## src/rtl/ex_stage.sv

```systemverilog
// Execute stage of the SimpleRisc pipeline: single-cycle ALU, flags, branch resolution,
// and an iterative signed restoring divider that stalls upstream while busy.
module ex_stage #(
    parameter int unsigned DW         = 32,
    parameter int unsigned DIV_CYCLES = 32
) (
    input  logic          Clk,
    input  logic          Rst,
    input  logic          in_valid,
    output logic          in_ready,
    input  logic [DW-1:0] Instruction,
    input  logic [DW-1:0] PC_Current,
    input  logic [DW-1:0] op1,
    input  logic [DW-1:0] op2,
    input  logic [DW-1:0] Immd,
    input  logic [DW-1:0] Branch_Target,
    input  logic [4:0]    AluSignal,
    input  logic          IsSt,
    input  logic          IsLd,
    input  logic          IsBeq,
    input  logic          IsBgt,
    input  logic          IsRet,
    input  logic          IsImmediate,
    input  logic          IsWb,
    input  logic          IsUBranch,
    input  logic          IsCall,
    output logic          out_valid,
    input  logic          out_ready,
    output logic [DW-1:0] out_Instruction,
    output logic [DW-1:0] out_PC_Current,
    output logic [DW-1:0] out_AluResult,
    output logic [DW-1:0] out_op2,
    output logic          out_IsSt,
    output logic          out_IsLd,
    output logic          out_IsWb,
    output logic          out_IsCall,
    output logic          branch_taken,
    output logic [DW-1:0] branch_pc,
    output logic          flag_E,
    output logic          flag_GT
);

    localparam int unsigned SHW = $clog2(DW);
    localparam int unsigned CW  = $clog2(DIV_CYCLES + 1);

    typedef enum logic [1:0] {IDLE, DIV_BUSY, DIV_DONE} state_t;

    typedef enum logic [4:0] {
        ALU_ADD = 5'd0,  ALU_SUB = 5'd1,  ALU_MUL = 5'd2,  ALU_DIV = 5'd3,
        ALU_MOD = 5'd4,  ALU_CMP = 5'd5,  ALU_AND = 5'd6,  ALU_OR  = 5'd7,
        ALU_NOT = 5'd8,  ALU_MOV = 5'd9,  ALU_LSL = 5'd10, ALU_LSR = 5'd11,
        ALU_ASR = 5'd12
    } alu_op_t;

    state_t state;

    logic [DW-1:0] b_val, alu_res, abs_a, abs_b;
    logic          accept, is_div_op, take, out_free;

    // Divider working state plus the instruction fields held while it runs
    logic [DW-1:0] div_q, div_r, div_d;
    logic [CW-1:0] div_cnt;
    logic          div_sa, div_sb, div_mod, div_zero;
    logic [DW-1:0] hold_instr, hold_pc, hold_op2;
    logic          hold_st, hold_ld, hold_wb, hold_call;

    logic [DW:0]   r_shift, diff;
    logic [DW-1:0] q_fin, r_fin, div_res;

    assign out_free  = !out_valid || out_ready;
    assign in_ready  = (state == IDLE) && out_free;
    assign accept    = in_valid && in_ready;
    assign is_div_op = (AluSignal == ALU_DIV) || (AluSignal == ALU_MOD);
    assign take      = !is_div_op && (IsUBranch || (IsBeq && flag_E) || (IsBgt && flag_GT));

    always_comb begin
        b_val   = IsImmediate ? Immd : op2;
        abs_a   = op1[DW-1] ? -op1 : op1;
        abs_b   = b_val[DW-1] ? -b_val : b_val;
        alu_res = '0;
        case (AluSignal)
            ALU_ADD: alu_res = op1 + b_val;
            ALU_SUB: alu_res = op1 - b_val;
            ALU_MUL: alu_res = op1 * b_val;
            ALU_AND: alu_res = op1 & b_val;
            ALU_OR:  alu_res = op1 | b_val;
            ALU_NOT: alu_res = ~b_val;
            ALU_MOV: alu_res = b_val;
            ALU_LSL: alu_res = op1 << b_val[SHW-1:0];
            ALU_LSR: alu_res = op1 >> b_val[SHW-1:0];
            ALU_ASR: alu_res = $unsigned($signed(op1) >>> b_val[SHW-1:0]);
            default: alu_res = '0;
        endcase
    end

    // Restoring step: shift next dividend bit into the partial remainder, subtract if it fits
    always_comb begin
        r_shift = {div_r, div_q[DW-1]};
        diff    = r_shift - {1'b0, div_d};
        q_fin   = div_zero ? '1 : ((div_sa ^ div_sb) ? -div_q : div_q);
        r_fin   = div_sa ? -div_r : div_r;
        div_res = div_mod ? r_fin : q_fin;
    end

    always_ff @(posedge Clk or posedge Rst) begin
        if (Rst) begin
            state           <= IDLE;
            out_valid       <= 1'b0;
            out_Instruction <= '0;
            out_PC_Current  <= '0;
            out_AluResult   <= '0;
            out_op2         <= '0;
            out_IsSt        <= 1'b0;
            out_IsLd        <= 1'b0;
            out_IsWb        <= 1'b0;
            out_IsCall      <= 1'b0;
            branch_taken    <= 1'b0;
            branch_pc       <= '0;
            flag_E          <= 1'b0;
            flag_GT         <= 1'b0;
            div_q           <= '0;
            div_r           <= '0;
            div_d           <= '0;
            div_cnt         <= '0;
            div_sa          <= 1'b0;
            div_sb          <= 1'b0;
            div_mod         <= 1'b0;
            div_zero        <= 1'b0;
            hold_instr      <= '0;
            hold_pc         <= '0;
            hold_op2        <= '0;
            hold_st         <= 1'b0;
            hold_ld         <= 1'b0;
            hold_wb         <= 1'b0;
            hold_call       <= 1'b0;
        end else begin
            branch_taken <= 1'b0;
            if (out_valid && out_ready)
                out_valid <= 1'b0;

            case (state)
                IDLE: begin
                    if (accept && is_div_op) begin
                        div_d      <= abs_b;
                        div_sa     <= op1[DW-1];
                        div_sb     <= b_val[DW-1];
                        div_mod    <= (AluSignal == ALU_MOD);
                        div_zero   <= (b_val == '0);
                        div_cnt    <= '0;
                        hold_instr <= Instruction;
                        hold_pc    <= PC_Current;
                        hold_op2   <= op2;
                        hold_st    <= IsSt;
                        hold_ld    <= IsLd;
                        hold_wb    <= IsWb;
                        hold_call  <= IsCall;
                        // Divide by zero parks |A| as the remainder so the normal sign fix yields A
                        if (b_val == '0) begin
                            div_q <= '0;
                            div_r <= abs_a;
                            state <= DIV_DONE;
                        end else begin
                            div_q <= abs_a;
                            div_r <= '0;
                            state <= DIV_BUSY;
                        end
                    end else if (accept) begin
                        out_valid       <= 1'b1;
                        out_Instruction <= Instruction;
                        out_PC_Current  <= PC_Current;
                        out_AluResult   <= alu_res;
                        out_op2         <= op2;
                        out_IsSt        <= IsSt;
                        out_IsLd        <= IsLd;
                        out_IsWb        <= IsWb;
                        out_IsCall      <= IsCall;
                        if (AluSignal == ALU_CMP) begin
                            flag_E  <= (op1 == b_val);
                            flag_GT <= ($signed(op1) > $signed(b_val));
                        end
                        if (take) begin
                            branch_taken <= 1'b1;
                            branch_pc    <= IsRet ? op1 : Branch_Target;
                        end
                    end
                end
                DIV_BUSY: begin
                    if (!diff[DW]) begin
                        div_r <= diff[DW-1:0];
                        div_q <= {div_q[DW-2:0], 1'b1};
                    end else begin
                        div_r <= r_shift[DW-1:0];
                        div_q <= {div_q[DW-2:0], 1'b0};
                    end
                    div_cnt <= div_cnt + CW'(1);
                    if (div_cnt == CW'(DIV_CYCLES - 1))
                        state <= DIV_DONE;
                end
                DIV_DONE: begin
                    if (out_free) begin
                        out_valid       <= 1'b1;
                        out_Instruction <= hold_instr;
                        out_PC_Current  <= hold_pc;
                        out_AluResult   <= div_res;
                        out_op2         <= hold_op2;
                        out_IsSt        <= hold_st;
                        out_IsLd        <= hold_ld;
                        out_IsWb        <= hold_wb;
                        out_IsCall      <= hold_call;
                        state           <= IDLE;
                    end
                end
                default: state <= IDLE;
            endcase
        end
    end

endmodule
```

## config.mk

```make
export PLATFORM = asap7
export DESIGN_NAME = ex_stage
export DESIGN_NICKNAME = d
export VERILOG_FILES = /design/src/rtl/ex_stage.sv
export SDC_FILE = /design/constraint.sdc
export NUM_CORES = 2
export LEC_CHECK = 0
export BUFFER_PORTS_ARGS = -buffer_cell BUFx2_ASAP7_75t_R
export CORE_ASPECT_RATIO = 0.5
export CORE_MARGIN = 2
export CORE_UTILIZATION = 45
export CORNER = TC
export CTS_BUF_LIST = BUFx16f_ASAP7_75t_R
export DETAILED_ROUTE_END_ITERATION = 8
export GPL_ROUTABILITY_DRIVEN = 0
export PLACE_DENSITY = 0.65
export SLEW_MARGIN = 20
export SYNTH_ARGS = -nofsm -noshare
export SYNTH_HDL_FRONTEND = slang
export SYNTH_SLANG_ARGS = --single-unit
```

## constraint.sdc

```tcl
# times in ps, capacitances in fF
create_clock -name Clk -period 1310 [get_ports Clk]
set_input_delay 196.5 -clock Clk [delete_from_list [all_inputs] [get_ports Clk]]
set_output_delay 196.5 -clock Clk [all_outputs]
set_load 0.5 [all_outputs]
```

# After elaboration in Yosys (flattened, before gate mapping)
# Index checks and enable logic that the tools add are counted.
# totals
reg_bits	376
input_bits	210
out_inout_bits	169
wordCells	157
# classes
add_sub_neg	8
n_mul	1
magnitude_cmp	1
n_eq_ne	21
shift	3
n_mux	65
bitwise_logic	5
reduce_logical	24
# op_table
op	n
32-bit two-way mux	25
32-bit case mux with 2 select lines	6
32-bit case mux with 10 select lines	1
32-bit negator	4
33-bit by 32-bit subtractor with 33-bit output	1
32-bit adder	1
32-bit bitwise AND	1
32-bit equality test	1
32-bit greater-than comparator	1
32-bit zero test	1
32-bit by 32-bit multiplier with 32-bit output	1
32-bit NOT	1
32-bit OR	1
32-bit by 5-bit << shifter with 32-bit output	1
32-bit by 5-bit right shift with 32-bit output	1
32-bit by 5-bit >>> shifter with 32-bit output	1
32-bit subtractor	1
5-bit by 4-bit equality test with 1-bit output (second input constant)	5
1-bit two-way mux	21
5-bit by 3-bit equality test with 1-bit output (second input constant)	4
6-bit case mux with 2 select lines	1
4-bit AND reduction	3
5-bit by 2-bit equality test with 1-bit output (second input constant)	2
1-bit case mux with 2 select lines	5
20 further kinds	38

# Depth between registers and ports, before layout
# logic_depth
depth_word	8
depth_mapped	39
ltp_nobuf	32

# Worst setup path after synthesis
# Ideal clock, no wire load.
# synth_timing
kind	input to register
startpoint	input IsImmediate
endpoint	register out_AluResult[26]
setup_time_ps	19.6
arrival_time_ps	1425.8
t_required_ps	1290.4
setup_slack_ps	-135.5
cell_stages	38
path_buffers	8
path_cell_list	INVx2 > BUFx2 > BUFx2 > AOI21x1 > INVx1 > BUFx2 > BUFx2 > BUFx2 > BUFx2 > BUFx2 > BUFx2 > AND2x2 > FAx1 > INVx1 > FAx1 > INVx1 > FAx1 > INVx1 > [2 not listed] > FAx1 > XOR2x2 > FAx1 > INVx1 > FAx1 > XOR2x2 > NAND2x1 > OA21x2 > MAJx2 > MAJx2 > OR2x2 > OA211x2 > OA31x2 > OA222x2 > OR3x1 > XNOR2x2 > AO221x1 > OA211x2
# synth_between
elab_chain_cells	6
word_cells_on_any_way	14
classes_between	add/sub (2); mul (1); shift (3); mux (5); bitwise (3)
# synth_rtl
element	line_no	source
start, declared	23	input logic IsImmediate,
32-bit two-way mux (*)	77	b_val = IsImmediate ? Immd : op2;
32-bit by 32-bit multiplier with 32-bit output (tied with other cells)	84	ALU_MUL: alu_res = op1 * b_val;
32-bit case mux with 10 select lines (*)	81	case (AluSignal)
32-bit two-way mux (*)	167	end else if (accept) begin
32-bit two-way mux (*)	143	if (accept && is_div_op) begin
32-bit case mux with 2 select lines (*)	141	case (state)
end signal, assigned	171	out_AluResult <= alu_res;
end signal, assigned	204	out_AluResult <= div_res;
end, declared	31	output logic [DW-1:0] out_AluResult,
# Mark *: on every way between the ends. The rest lies on a longest branch, timed or not. The select of a mux whose other input is x is not followed.
# A chain may end at the register's enable or synchronous reset.

# Worst setup path after layout
# layout_timing
startpoint	input IsImmediate
endpoint	register out_AluResult[29]
# Same word-level chain as after synthesis.

==> summary.txt <==
RSZ-0062 raised after global routing: no
Post-place setup slack: -23.66 ps
Die height: 32.10 um
CP Class: in2reg
Placed Area: 743.8 um^2
Area leader, netlist: DFFASRHQNx1
First-pass GRT wire length: 31.23 mm
Post-CTS Hold Fix Bufs: 0
DRT antenna net count: 0
Most area-consuming cells after synthesis: DFFASRHQNx1 (20%), FAx1 (12%), AND2x2 (9.6%), XNOR2x2 (7.7%), AO21x1 (7.1%)
Main synth FF type: DFFASRHQNx1
Max stage delay cell, worst path: FAx1
Nets: 7171
Register bit total from synthesis: 376
WL/cell: 3.176 um
Slew at the pin closest to its max-slew limit: 373.7 ps
Cell Count, Final, Fillers Out: 6884
Clk slew on worst S/H paths: 21 ps
Post-synthesis sequential area ratio: 20.06%
Synth Instances: 6089
IO Pins: 379
Total iterations of the first detailed-routing run: 5
Worst EP arrival: 1337 ps
Setup-failing EPs final: 0
Worst R2R Setup Slack: 524 ps
Residual DRC: 0
Final worst slack: 45.60 ps
Total clock buffers created by CTS: 22
Worst stage delay on the critical path: 108 ps
Max Root-Sink Buffers: 3
Placement row count: 103
Final Max Tran Viols: 78
Die width: 60.19 um
Clk_skew: 13.63 ps
Reg2Reg Depth: 17
Share of the synthesized area in the top cell type: 20.06%
Outcome: complete, but fails checks
Area grow syn2layout: 6.473%
H-tree levels: 1
DP HPWL: 16.75 mm
DRT Wirelength: 21.87 mm
# Post-CTS Setup Buffers: 0
Fin area: 756.4 um^2
Tcrit/Tclk final: 96.52%
Hold Vio Cnt, Final: 0
Top cells by count, synth: INVx1 (995), AND2x2 (780), AO21x1 (575), BUFx2 (446), NAND2x1 (410)
Worst R2R Start: div_q[31]$_DFFE_PP0P_
Async S/R FF share, synth: 100.0%
Worst hold-check path type: reg2reg
Clk sinks: 376
Top-count cell post-synth: INVx1
Hold Path End: branch_pc[1]$_DFFE_PP0P_
Worst hold stages: 1
Final Util: 48.48%
CP max FO: 25
PostCTS Resize Cnt: 0
PortBufs: 378
CTS tree: done
Reg area: 142.5 um^2
CP Capture Type: flop
# diodes: 0
Worst-skew pair later-pin latency: 86 ps
Area of the core: 1560 um^2
Vias in the first global route: 49190
Share of post-route cells with drive strength above 1: 39.22%
Worst R2R End: div_r[15]$_DFFE_PP0P_
Root Driver: BUFx16f
Initial Utilization: 45.53%
Type of origin of the critical path: input pin
Post-Place Cells: 6836
Total die area: 1932 um^2
Max Fclk: 790.9 MHz
Minimum clock period: 1264 ps
Vias per std cell: 8.391
Largest net degree at the start of global routing: 160
GRT Total Usage: 13.06%
CP Data Required Time: 1383 ps
Fill count: 8545
Max-cap violations: 0
Synth Cell Area: 710.4 um^2
Hold_sp: branch_pc[1]$_DFFE_PP0P_
Area occupied by multi-input gates: 491.4 um^2
Iter 0 DRT Violations: 1615
Synth cell types: 46
Gr ovfl total: 0
Via count: 57760
Slew margin rel.: -16.78%
Yosys warnings: 1
Mean area per synthesized cell: 0.1167 um^2
Failing checks: slew limit
[routing by layer]
metal / vias up / track usage [%] / wire length [um]
M1: 19340 / - / -
M2: 32600 / 30.25 / 7209
M3: 5063 / 25.43 / 10120
M4: 722 / 5.113 / 3526
M5: 36 / 3.226 / 974
M6: 2 / 0.06233 / 38
M7: - / 0.008603 / 0
[cell families after synthesis]
logic type | share of synthesized area (%)
adder cells (fa/ha/maj) | 13.22
flip-flops | 20.06
other | 0.006157
buffers and inverters | 10.78
AND/OR/NAND/NOR | 22.40
XOR/XNOR | 10.09
AO/OA/AOI/OAI | 23.44
[final cells by class]
type,instances,area share [%]
sequential,376,18.84
clock buffer,22,0.9329
multi-input combinational,4265,64.97
tap,311,1.199
inverter,997,5.788
timing repair buffer,520,5.810
tie,376,2.174
clock inverter,17,0.2853
[how the worst max path moves through the flow]
| stage | startpoint | endpoint | slack [ps] | depth (start not counted) |
|---|---|---|---|---|
| after global placement | IsImmediate | out_AluResult[26]$_DFFE_PP0P_ | -11 | 30 |
| after floorplan | IsImmediate | out_AluResult[26]$_DFFE_PP0P_ | 1 | 38 |
| after CTS | IsImmediate | out_AluResult[26]$_DFFE_PP0P_ | 71 | 30 |
| after detailed placement | IsImmediate | out_AluResult[26]$_DFFE_PP0P_ | -24 | 30 |
| final | IsImmediate | out_AluResult[29]$_DFFE_PP0P_ | 46 | 32 |
| after global routing | IsImmediate | out_AluResult[29]$_DFFE_PP0P_ | 7 | 32 |
[cell usage in the layout (no fill, tap or decap), drive strengths merged, types with 104 or more instances in the layout]
| cell type | synthesis | layout |
|---|---|---|
| OR2 | 123 | 123 |
| OR3 | 143 | 143 |
| AOI21 | 119 | 119 |
| BUF | 450 | 542 |
| OA21 | 273 | 273 |
| AO21 | 575 | 575 |
| XNOR2 | 343 | 343 |
| DFFASRHQN | 376 | 376 |
| TIEHI | 1 | 376 |
| AO221 | 105 | 105 |
| FA | 403 | 403 |
| AND2 | 780 | 780 |
| NAND2 | 410 | 410 |
| OA211 | 253 | 253 |
| XOR2 | 104 | 104 |
| NOR2 | 134 | 134 |
| AND3 | 109 | 109 |
| INV | 997 | 1011 |
[critical path, delay by kind of cell]
family          cells  cell delay (ps)
compound gates      7              242
buf+inv            13              330
xor+xnor            1               39
fa+ha+maj           8              413
simple gates        3               89
[through the flow]
stage	setup TNS [ps]	hold WS, ps
after global placement	-11.46	56.75
after detailed placement	-39.16	57.28
after global routing	0	58.07
after CTS	0	56.77
after floorplan	0	54.75
final	0	57.26
Power is not shown: default switching activity piles up to over one toggle a cycle in this logic, so the estimate is an artifact.
